**src/rtl/vga_image_fetch.sv**
```systemverilog
// Read-side image RAM client for the VGA path: maps screen coordinates inside
// a fixed window to a RAM address and shows the fetched pixel. Outside the
// window it shows the background colour. Syncs and active are delayed three
// stages so they line up with the registered pixel.
module vga_image_fetch #(
  parameter int unsigned          AddressWidth  = 14,
  parameter int unsigned          DataWidth     = 8,
  parameter int unsigned          ImgWidthLog2  = 7,
  parameter int unsigned          ImgHeightLog2 = 7,
  parameter int unsigned          ScaleLog2     = 0,
  parameter int unsigned          CountWidth    = 10,
  parameter int unsigned          XOffset       = 256,
  parameter int unsigned          YOffset       = 176,
  parameter logic [DataWidth-1:0] BgColor       = '0
) (
  input  logic                    clk,
  input  logic                    rstn,
  input  logic [CountWidth-1:0]   hcount,
  input  logic [CountWidth-1:0]   vcount,
  input  logic                    active_in,
  input  logic                    hsync_in,
  input  logic                    vsync_in,
  output logic                    ram_rw,
  output logic [AddressWidth-1:0] ram_addr,
  input  logic [DataWidth-1:0]    ram_data,
  output logic [DataWidth-1:0]    rgb,
  output logic                    active_out,
  output logic                    hsync_out,
  output logic                    vsync_out
);

  localparam int unsigned WinW = (2 ** ImgWidthLog2) << ScaleLog2;
  localparam int unsigned WinH = (2 ** ImgHeightLog2) << ScaleLog2;

  // Bounds are one bit wider than the counters, so a window that runs past
  // the last column is clipped instead of wrapping to column 0.
  localparam logic [CountWidth:0] XLo = (CountWidth + 1)'(XOffset);
  localparam logic [CountWidth:0] XHi = (CountWidth + 1)'(XOffset + WinW);
  localparam logic [CountWidth:0] YLo = (CountWidth + 1)'(YOffset);
  localparam logic [CountWidth:0] YHi = (CountWidth + 1)'(YOffset + WinH);

  localparam logic [CountWidth-1:0] XOff = CountWidth'(XOffset);
  localparam logic [CountWidth-1:0] YOff = CountWidth'(YOffset);

  logic [AddressWidth-1:0] ram_addr_q, ram_addr_d;
  logic                    win_d1_q, win_d1_d;
  logic                    win_d2_q, win_d2_d;
  logic [DataWidth-1:0]    rgb_q, rgb_d;
  logic [2:0]              act_sr_q, act_sr_d;
  logic [2:0]              hs_sr_q, hs_sr_d;
  logic [2:0]              vs_sr_q, vs_sr_d;

  logic                     in_win;
  logic [CountWidth-1:0]    dx, dy;
  logic [CountWidth:0]      h_ext, v_ext;
  logic [ImgWidthLog2-1:0]  col;
  logic [ImgHeightLog2-1:0] row;

  // Window test, address mapping and next state of every pipeline stage.
  always_comb begin
    h_ext  = {1'b0, hcount};
    v_ext  = {1'b0, vcount};
    in_win = active_in && (h_ext >= XLo) && (h_ext < XHi) &&
             (v_ext >= YLo) && (v_ext < YHi);
    dx     = hcount - XOff;
    dy     = vcount - YOff;
    col    = ImgWidthLog2'(dx >> ScaleLog2);
    row    = ImgHeightLog2'(dy >> ScaleLog2);

    ram_addr_d = ram_addr_q;
    if (in_win) begin
      ram_addr_d = {row, col};
    end
    win_d1_d = in_win;
    win_d2_d = win_d1_q;
    rgb_d    = win_d2_q ? ram_data : BgColor;
    act_sr_d = {act_sr_q[1:0], active_in};
    hs_sr_d  = {hs_sr_q[1:0], hsync_in};
    vs_sr_d  = {vs_sr_q[1:0], vsync_in};
  end

  // Pipeline registers with asynchronous reset.
  always_ff @(posedge clk or negedge rstn) begin
    if (!rstn) begin
      ram_addr_q <= '0;
      win_d1_q   <= 1'b0;
      win_d2_q   <= 1'b0;
      rgb_q      <= BgColor;
      act_sr_q   <= '0;
      hs_sr_q    <= '0;
      vs_sr_q    <= '0;
    end else begin
      ram_addr_q <= ram_addr_d;
      win_d1_q   <= win_d1_d;
      win_d2_q   <= win_d2_d;
      rgb_q      <= rgb_d;
      act_sr_q   <= act_sr_d;
      hs_sr_q    <= hs_sr_d;
      vs_sr_q    <= vs_sr_d;
    end
  end

  assign ram_rw     = 1'b1;
  assign ram_addr   = ram_addr_q;
  assign rgb        = rgb_q;
  assign active_out = act_sr_q[2];
  assign hsync_out  = hs_sr_q[2];
  assign vsync_out  = vs_sr_q[2];

endmodule

```
**config.mk**
```make
export PLATFORM = ihp-sg13g2
export DESIGN_NAME = vga_image_fetch
export DESIGN_NICKNAME = d
export VERILOG_FILES = /design/src/rtl/vga_image_fetch.sv
export SDC_FILE = /design/constraint.sdc
export NUM_CORES = 1
export LEC_CHECK = 0
export BUFFER_PORTS_ARGS = -buffer_cell sg13g2_buf_2
export CORE_ASPECT_RATIO = 0.9
export CORE_MARGIN = 20
export CORE_UTILIZATION = 48
export CTS_BUF_LIST = sg13g2_buf_8
export CTS_CLUSTER_SIZE = 8
export DETAILED_ROUTE_END_ITERATION = 6
export GPL_TIMING_DRIVEN = 0
export PLACE_DENSITY = 0.88
export SETUP_SLACK_MARGIN = 0.15
export SLEW_MARGIN = 20
export SYNTH_ARGS = -nofsm -noshare
export SYNTH_HDL_FRONTEND = slang
export SYNTH_SLANG_ARGS = --single-unit
```
**constraint.sdc**
```tcl
create_clock -name clk -period 1.2 [get_ports clk]
set_input_delay 0.06 -clock clk [delete_from_list [all_inputs] [get_ports clk]]
set_output_delay 0.06 -clock clk [all_outputs]
set_load 0.005 [all_outputs]
```
==> qor.yml, run 1 <==
outcome: "finished, final reports clean"
num_tap_cells: 0
finalPower_mw: 2.66
endpoint_kind: "flip-flop"
setup_ws_ns: 0.187
final_util_pct: 71.1
drive_gt1_share_pct: 47.7
viasPerCell: 5.09
synth_top_area_share_pct: 75.1
grt_overflow_total: 0
cts_tree: "built"
wl_um: 4390
die_h_um: 104
synth-main-ff-cell: "dfrbpq_1"
arrival_ns: 1.05
grt_first_pass_wirelength_um: 6420
holdCritPathClass: "input pin to flip-flop"
critPathLaunchType: "input pin"
drt_iter0_markers: 18
portBuffers: 57
numCtsBuffers: 9
gp_congestion: 0.541
nNetsFinal: 179
maxCapViolCount: 0
synth_nets: 102
slowest_delay_ns: 0.19
synthXorXnorAreaFrac_pct: 0.675
netlist_area_sq_mm: 0.00215
start_util_pct: 50.8
num-fill-cells: 199
drv_slew: 0
post-route-min-period_ns: 1.01
peakVddDrop_mv: 5.22
dpl_cell_area_sq_mm: 0.00271
area_growth_pct: 40.1
path_cells: "buf_2 > a21oi_2 > mux2_1 > and4_1 > buf_8 > buf_16 > buf_2 > mux2_1"
clk_pin_slew_ns: 0.03
rsz0062_at_grt: "no"
clock-sinks: 33
rows: 16
yosysUniqueCellTypes: 15
wire_per_inst_um: 29.1
drv_fanout: 0
synth_area_leaders: "dfrbpq_1 (75%), mux2_1 (13%), and2_1 (3.4%)"
io_pins: 59
preCtsSetupSlack_ns: -0.0903
dr_total_vias: 768
htree_levels: 3
hold_violations: 0
synthCells: 69
antenna_found_initial: 0
muxShareOfSynthArea_pct: 12.6
critPathKind: "input pin to flip-flop"
post-route-period-util_pct: 84.4
synth_compound_area_share_pct: 0.675
fp.coreArea_sq_mm: 0.00424
cts_buffer_depth: 2
power_density_mw_per_mm2: 883
holdPathStages: 2
required_ns: 1.24
power_leakage_nw: 99.8
stdcell_area_sq_mm: 0.00301
rr_worst_depth: 1
cts_root_buf: "buf_8"
die-area_sq_mm: 0.0114
synth_comb_area_leader: "multiplexers"
drc: 0
grt_pass1_vias: 854
finalClockSkew_ns: 0.00119
grtUsageTotal_pct: 5.48
clock_latency_ns: 0.16
yosys.area.top_type: "dfrbpq_1"
maxSlewHeadroom_pct: 91.0
fmax_mhz: 987
yosys_warnings: 1
ys_ff_latch: 33
synthSimpleGateAreaFrac_pct: 6.75
worstMarginPinSlew_ns: 0.225
antenna_cells: 0
crit_fanout: 8
crit_slowest_cell: "and4_1"
setup_viol: 0
synth_seq_area_share_pct: 75.1
synth_area_per_cell_sq_um: 31.2
cts_setup_buffers: 0
dr.pass1.iters: 4
grt_max_degree: 9
die_w_um: 111
ant_nets: 0
dpl.hpwl_um: 3580
rrSetupSlack_ns: 0.71
==> layer usage <==
metal	global-route usage, %	share of wire [%]	vias up	wire length [um]
Metal5	0	0	-	0
Metal2	14.4	54	343	2390
Metal4	0	1.6	0	69
Metal3	8.37	44	12	1930
Metal1	-	-	413	-
==> cells in the final DEF, fill, tap and decap left out, drive strengths merged <==
cell type,count
tiehi,1
and4,1
nand3,1
xor2,1
a21oi,1
nor2b,2
buf,75
dlygate4sd3,3
nor3,1
mux2,15
inv,8
nand2b,1
dfrbpq,33
and2,8
==> worst paths after layout <==
check,startpoint,to
min in group asynchronous,rstn,win_d1_q
min reg2reg,act_sr_q[1],act_sr_q[2]
max,vcount[4],ram_addr[6]
min,ram_data[1],rgb[1]
max in group asynchronous,rstn,ram_addr[6]
max reg2reg,win_d2_q,rgb[0]
==> timing repair <==
action / in CTS / in global routing
gates resized for setup: 1 / 0
endpoints found under the hold margin: 3 / 0
setup endpoints to repair: 8 / 0
hold buffers: 3 / 0
==> report_power, final <==
part / internal [mW] / switching, mW / total (mW)
combinational: 0.110 / 0.0633 / 0.173
clock: 0.567 / 0.307 / 0.874
sequential: 1.59 / 0.0250 / 1.61
total: 2.26 / 0.395 / 2.66
==> flip-flops by register name (all words and copies together), names as in the netlist <==
| register | count |
|---|---|
| act_sr_q | 3 |
| hs_sr_q | 3 |
| ram_addr | 14 |
| rgb | 8 |
| vs_sr_q | 3 |
| win_d1_q | 1 |
| win_d2_q | 1 |
==> critical path: cells and delay by family <==
kind | cells | cell delay [ns]
buffers and inverters | 4 | 0.39
AOI/OAI and AO/OA | 1 | 0.07
and+or+nand+nor | 1 | 0.19
muxes | 2 | 0.34
==> logic make-up (layout without fill, tap and decap cells) <==
kind of cell	count (synthesis)	after routing
flops	33	33
buf+inv	4	86
compound gates	1	1
other cells	1	1
xor+xnor	1	1
mux	15	15
simple gates	14	14
==> per-stage QoR <==
| stage | hold slack [ns] | std cells | TNS (ns) |
|---|---|---|---|
| after floorplan | 0.0922 | 69 | 0 |
| after global placement | 0.152 | 126 | 0 |
| after detailed placement | 0.151 | 132 | -0.682 |
| after CTS | 0.0482 | 151 | 0 |
| after global routing | 0.0418 | 151 | 0 |
| final | 0.0526 | 151 | 0 |
==> synthesized netlist by cell type, types with 2 or more instances <==
cell	n
nor2b_1	2
and2_1	8
dfrbpq_1	33
mux2_1	15
==> layout make-up <==
cell class	instances	area, sq um	area share (%)
Sequential cell	33	1620	53.6
Timing Repair Buffer	66	611	20.3
Multi-Input combinational cell	31	446	14.8
Clock buffer	9	212	7.04
Buffer	3	76.2	2.53
Clock inverter	7	38.1	1.26
Tie cell	1	7.26	0.241
Inverter	1	5.44	0.181
Note: power is estimated with default switching activity, not from simulation.
==> run 2: changes to the inputs <==
Settings changed: CORE_UTILIZATION 48 to 43, PLACE_DENSITY 0.88 to 0.83.
Clock period 1.2 ns to 0.92 ns, I/O delays scaled along.
==> run 2 against run 1 <==
Final cell count grew 7.3%. First-iteration DRC count up 56%. Highest routed layer unchanged. Clock skew is essentially flat. Final area increased by 8.1%. Global-route usage fell by 0.092 points. Combinational power increased by 50%. Total power rose by 32%. Worst hold slack got worse by 0.022 ns. Register-to-register slack worse by 0.26 ns. Count of clock-buffer cells in the layout unchanged. Sequential share of layout area decreased by 4.0 points.
==> qor.yml, run 2 (synthesis gave the netlist of run 1 again) <==
numCtsBuffers: 9  # unchanged
finalPower_mw: 3.50  # +32%
maxSlewHeadroom_pct: 90.7  # -0.29 points
largest_reg_flops: 14  # unchanged
setup_viol: 0  # unchanged
dpl_cell_area_sq_mm: 0.00272  # +0.27%
viasPerCell: 4.77  # -6.3%
slowest_delay_ns: 0.11  # -0.08 ns
cts_root_buf: "buf_8"
final_cell_mix: "buf_2 (54), dfrbpq_1 (33), mux2_1 (15), buf_1 (15), buf_8 (13)"
post-route-min-period_ns: 0.820
drv_fanout: 0  # unchanged
gp_congestion: 0.508  # -6.1%
final_common_cell: "buf_2"
ant_nets: 0  # unchanged
die_h_um: 107  # +3.5%
area_growth_pct: 51.3
antenna_found_initial: 0  # unchanged
antenna_cells: 0  # unchanged
nNetsFinal: 190  # +6.1%
io_pins: 59  # unchanged
grt_first_pass_wirelength_um: 6340  # -1.3%
portBuffers: 57  # unchanged
grt_overflow_total: 0  # unchanged
clock-sinks: 33  # unchanged
finalSetupTns_ns: 0  # unchanged
power_leakage_nw: 126  # +26%
drc: 0  # unchanged
grt_max_degree: 9  # unchanged
rsz0062_at_grt: "yes"
preCtsSetupSlack_ns: -0.294  # -0.204 ns
whs_ns: 0.0311  # -0.0215 ns
dr.pass1.iters: 4  # unchanged
grt_pass1_vias: 817  # -4.3%
maxCapViolCount: 0  # unchanged
crit_path_frequent_cell: "buf_1"
die-area_sq_mm: 0.0123  # +7.2%
crit_fanout: 3  # -5
start_util_pct: 45.0  # -5.8 points
cts_buffer_depth: 2  # unchanged
grtUsageTotal_pct: 5.39  # -0.092 points
drv_slew: 0  # unchanged
dr_total_vias: 772  # +0.52%
clk_pin_slew_ns: 0.03  # about the same
post-route-period-util_pct: 89.2
routed-wl-metal4_um: 88  # +28%
stdcell_area_sq_mm: 0.00326  # +8.1%
dpl.hpwl_um: 3390  # -5.2%
holdCritPathClass: "input pin to flip-flop"
num_tap_cells: 0  # unchanged
fp.coreArea_sq_mm: 0.00478  # +13%
peakVddDrop_mv: 4.76  # -8.8%
finalClockSkew_ns: 0.00140  # +0.000216 ns
metal2_length_um: 2800  # +17%
endpoint_kind: "flip-flop"
drive_gt1_share_pct: 46.9  # -0.77 points
hold_violations: 0  # unchanged
clock_latency_ns: 0.17  # about the same
drt_iter0_markers: 28  # +10
crit_slowest_cell: "mux2_1"
rows: 17  # +1
wl_metal3_um: 1630  # -16%
wl_um: 4520  # +2.9%
critPathLaunchType: "input pin"
critPathKind: "input pin to flip-flop"
power_density_mw_per_mm2: 1080  # +22%
setup_ws_ns: 0.0995  # -0.0872 ns
die_w_um: 115  # +3.6%
worstMarginPinSlew_ns: 0.232  # +0.00719 ns
wire_per_inst_um: 27.9  # -4.1%
path_cells: "buf_16 > a21oi_2 > buf_1 > buf_1 > buf_1 > buf_1 > buf_1 > buf_1 > buf_1 > buf_1 > nand2b_2 > mux2_1"
outcome: "finished, final reports clean"
cts_tree: "built"
fmax_mhz: 1220
required_ns: 0.97  # -0.27 ns
htree_levels: 3  # unchanged
arrival_ns: 0.87  # -0.18 ns
run 2: where the power goes:
| group | internal (mW) | total [mW] | switching (mW) |
|---|---|---|---|
| clock | 0.739 | 1.14 | 0.401 |
| combinational | 0.172 | 0.259 | 0.0870 |
| sequential | 2.07 | 2.11 | 0.0336 |
| total | 2.98 | 3.50 | 0.522 |
run 2: layout make-up:
type | count | area (sq um)
multi-input combinational | 31 | 454
buffer | 3 | 76.2
fill | 221 | 1520
sequential | 33 | 1620
clock inverter | 7 | 38.1
timing repair buffer | 77 | 847
inverter | 1 | 5.44
clock buffer | 9 | 212
tie | 1 | 7.26
run 2: layer usage:
layer	track usage [%]	share of wire (%)
Metal2	16.0	62
Metal3	6.76	36
Metal4	0	1.9
Metal5	0	0
run 2: final timing paths:
kind	startpoint	to	slack (ns)	cells after the start
hold reg to reg	win_d1_q	win_d2_q	0.19	0
min in group asynchronous	rstn	ram_addr[8]	0.22	2
setup reg to reg	win_d2_q	rgb[6]	0.45	1
max in group asynchronous	rstn	hs_sr_q[0]	0.25	4
setup / recovery	vcount[5]	ram_addr[13]	0.1	12
hold / removal	ram_data[0]	rgb[0]	0.03	2
run 2: per-stage QoR:
stage | util, % | instances
finish | 68.1 | 162
global route | 68.1 | 162
CTS | 66.7 | 161
detailed placement | 56.9 | 133
global placement | 55.8 | 126
floorplan | - | 69
run 2: repair_timing:
item,4_1_cts,5_1_grt
hold buffers,3,0
endpoints found under the setup margin,8,13
cloned,0,0
resized for setup,8,6
pin swaps,1,1
endpoints found under the hold margin,3,0
setup buffers,9,1
run 2: worst max-delay path, delay by kind of cell:
kind	cells	cell delay [ns]
AO/OA/AOI/OAI	1	0.06
multiplexers	1	0.11
buffers and inverters	9	0.55
AND/OR/NAND/NOR	1	0.10
==> run 3: changes to the inputs <==
Settings changed: ABC_AREA from default to 1, CORE_UTILIZATION 43 to 44.
==> run 3 against run 2 <==
Maximum frequency is 17% higher. Non-clock buffer count is 4 lower. Final area is 0.45% higher. Critical path type unchanged. Highest routed layer unchanged.
==> qor.yml, run 3 <==
cts_root_buf: "buf_8"
peakVddDrop_mv: 6.30  # +32%
drc: 0  # unchanged
routed-wl-metal4_um: 91  # +3.4%
worstMarginPinSlew_ns: 0.226  # -0.00609 ns
io_pins: 59  # unchanged
power_density_mw_per_mm2: 1060  # -1.3%
required_ns: 0.97  # about the same
area_growth_pct: 39.6
dpl.hpwl_um: 3850  # +13%
dr_total_vias: 1008  # +31%
nNetsFinal: 235  # +24%
yosysUniqueCellTypes: 15  # unchanged
rsz0062_at_grt: "yes"
critPathKind: "input pin to flip-flop"
die_w_um: 117  # +2.1%
synth_area_leaders: "dfrbpq_1 (69%), nand2_1 (9.9%), nand3_1 (6.6%)"
yosys_warnings: 1  # unchanged
num_tap_cells: 0  # unchanged
crit_fanout: 8  # +5
gp_congestion: 0.549  # +8.0%
netlist_area_sq_mm: 0.00234  # +8.9%
final_cell_mix: "buf_2 (60), dfrbpq_1 (33), nand2_1 (29), inv_1 (21), nand3_1 (17)"
fin_cells: 207  # +28%
dr.pass1.iters: 4  # unchanged
synth_nets: 153  # +50%
ys_ff_latch: 33  # unchanged
clk_pin_slew_ns: 0.02  # about the same
metal2_length_um: 2490  # -11%
drt_iter0_markers: 53  # +89%
viasPerCell: 4.87  # +2.2%
rows: 17  # unchanged
grtUsageTotal_pct: 5.44  # +0.050 points
final_util_pct: 66.7  # -1.4 points
portBuffers: 57  # unchanged
grt_overflow_total: 0  # unchanged
grt_first_pass_wirelength_um: 7470  # +18%
grt_max_degree: 9  # unchanged
post-route-period-util_pct: 76.1  # -13 points
htree_levels: 3  # unchanged
cts_buffer_depth: 2  # unchanged
rrSetupSlack_ns: 0.41  # -0.04 ns
wl_um: 4860  # +7.5%
synth_most_common_cell: "dfrbpq_1"
fmax_mhz: 1430  # +17%
holdCritPathClass: "input pin to flip-flop"
drv_fanout: 0  # unchanged
ant_nets: 0  # unchanged
final_common_cell: "buf_2"
arrival_ns: 0.75  # -0.12 ns
wire_per_inst_um: 23.5  # -16%
finalClockSkew_ns: 0.00128  # -0.000127 ns
hold_violations: 0  # unchanged
regArea_sq_mm: 0.00162  # unchanged
start_util_pct: 47.8  # +2.8 points
drive_gt1_share_pct: 43.5  # -3.4 points
numCtsBuffers: 9  # unchanged
post-route-min-period_ns: 0.700  # -0.121 ns
grt_pass1_vias: 1066  # +30%
synth_common_cells: "dfrbpq_1 (33), nand2_1 (32), nand3_1 (17), inv_1 (14), nand2_2 (11)"
synth-main-ff-cell: "dfrbpq_1"
yosys.area.top_type: "dfrbpq_1"
num-fill-cells: 244  # +10%
endpoint_kind: "flip-flop"
maxSlewHeadroom_pct: 91.0  # +0.24 points
antenna_found_initial: 0  # unchanged
drv_slew: 0  # unchanged
clock-sinks: 33  # unchanged
maxCapViolCount: 0  # unchanged
antenna_cells: 0  # unchanged
clock_latency_ns: 0.16  # about the same
placed_cells: 185  # +39%
outcome: "finished, final reports clean"
wl_metal3_um: 2270  # +40%
synth_area_per_cell_sq_um: 19.5  # -37%
synth_top_area_share_pct: 69.0  # -6.2 points
critPathLaunchType: "input pin"
multi_input_area_sq_um: 595  # +31%
setup_viol: 0  # unchanged
synthCells: 120  # +74%
power_leakage_nw: 125  # -0.52%
largest_reg_flops: 14  # unchanged
cts_tree: "built"
synth_seq_area_share_pct: 69.0  # -6.2 points
fp.coreArea_sq_mm: 0.00490  # +2.6%
die-area_sq_mm: 0.0128  # +4.1%
die_h_um: 109  # +2.0%
==> run 3: changes by cell type after synthesis, sizes merged <==
| cell | previous run | this run |
|---|---|---|
| buf | 3 | 5 |
| mux2 | 15 | 0 |
| and4 | 1 | 0 |
| inv | 1 | 14 |
| nor3 | 1 | 0 |
| nand3 | 1 | 17 |
| xnor2 | 0 | 1 |
| nor2b | 2 | 0 |
| a21oi | 1 | 0 |
| nor2 | 0 | 4 |
| and2 | 8 | 0 |
| nand2 | 0 | 43 |
==> run 3: what timing repair did <==
action | in CTS | in global routing
endpoints found under the setup margin | 9 | 10
pin swaps | 1 | 2
resized for setup | 4 | 5
setup buffers | 1 | 2
hold endpoints to repair | 3 | 0
hold buffers | 3 | 0
==> run 3: final cells by class <==
type / instances / area share, %
flip-flops and latches: 33 / 49.4
repair buffers: 71 / 20.2
multi-input cells: 67 / 18.2
clock buffers: 9 / 6.49
inverters: 14 / 2.33
plain buffers: 5 / 1.94
clock inverters: 7 / 1.16
tie cells: 1 / 0.222
==> run 3: cell families (layout without fill, tap and decap cells) <==
logic type	after synthesis	after routing	synth area share, %
AND/OR/NAND/NOR	65	65	23.5
buffers and inverters	19	106	5.96
flip-flops	33	33	69.0
other	1	1	0.310
XOR/XNOR	2	2	1.24
==> run 3: worst max-delay path: stages <==
cell	delay (ns)
buf_2	0.06
nand2b_1	0.10
nor2_2	0.10
nand3_1	0.10
buf_4	0.10
buf_8	0.07
buf_4	0.10
nand2_2	0.04
nand2_1	0.04
==> run 3: metrics by stage <==
stage | hold WS, ns | setup TNS (ns) | power (mW) | area, sq um | worst slack, ns
after detailed placement | 0.138 | -0.913 | 2.35 | 2920 | -0.109
final | 0.0321 | 0 | 3.47 | 3270 | 0.220
after global placement | 0.139 | 0 | 2.33 | 2860 | 0.111
after CTS | 0.0282 | 0 | 3.50 | 3240 | 0.153
after floorplan | 0.0782 | 0 | 2.18 | 2340 | 0.234
after global routing | 0.0219 | 0 | 3.59 | 3270 | 0.149
==> run 3: path summary, 6_finish.rpt <==
| check | to | start | cells after the start |
|---|---|---|---|
| setup / recovery | ram_addr[9] | hcount[7] | 9 |
| max in group asynchronous | ram_addr[1] | rstn | 3 |
| min in group asynchronous | vs_sr_q[2] | rstn | 2 |
| setup reg to reg | rgb[3] | win_d2_q | 2 |
| hold reg to reg | act_sr_q[2] | act_sr_q[1] | 0 |
| hold / removal | rgb[6] | ram_data[6] | 3 |
==> run 3: per-layer routing <==
layer | GRT usage [%] | part of all wire (%) | vias up
Metal5 | 0 | 0 | -
Metal4 | 0 | 1.9 | 0
Metal3 | 8.69 | 47 | 11
Metal2 | 13.7 | 51 | 435
Metal1 | - | - | 562
==> run 3: report_power, final <==
group	internal, mW	switching [mW]	total, mW
sequential	2.06	0.0323	2.10
combinational	0.133	0.111	0.245
clock	0.739	0.394	1.13
total	2.94	0.538	3.47
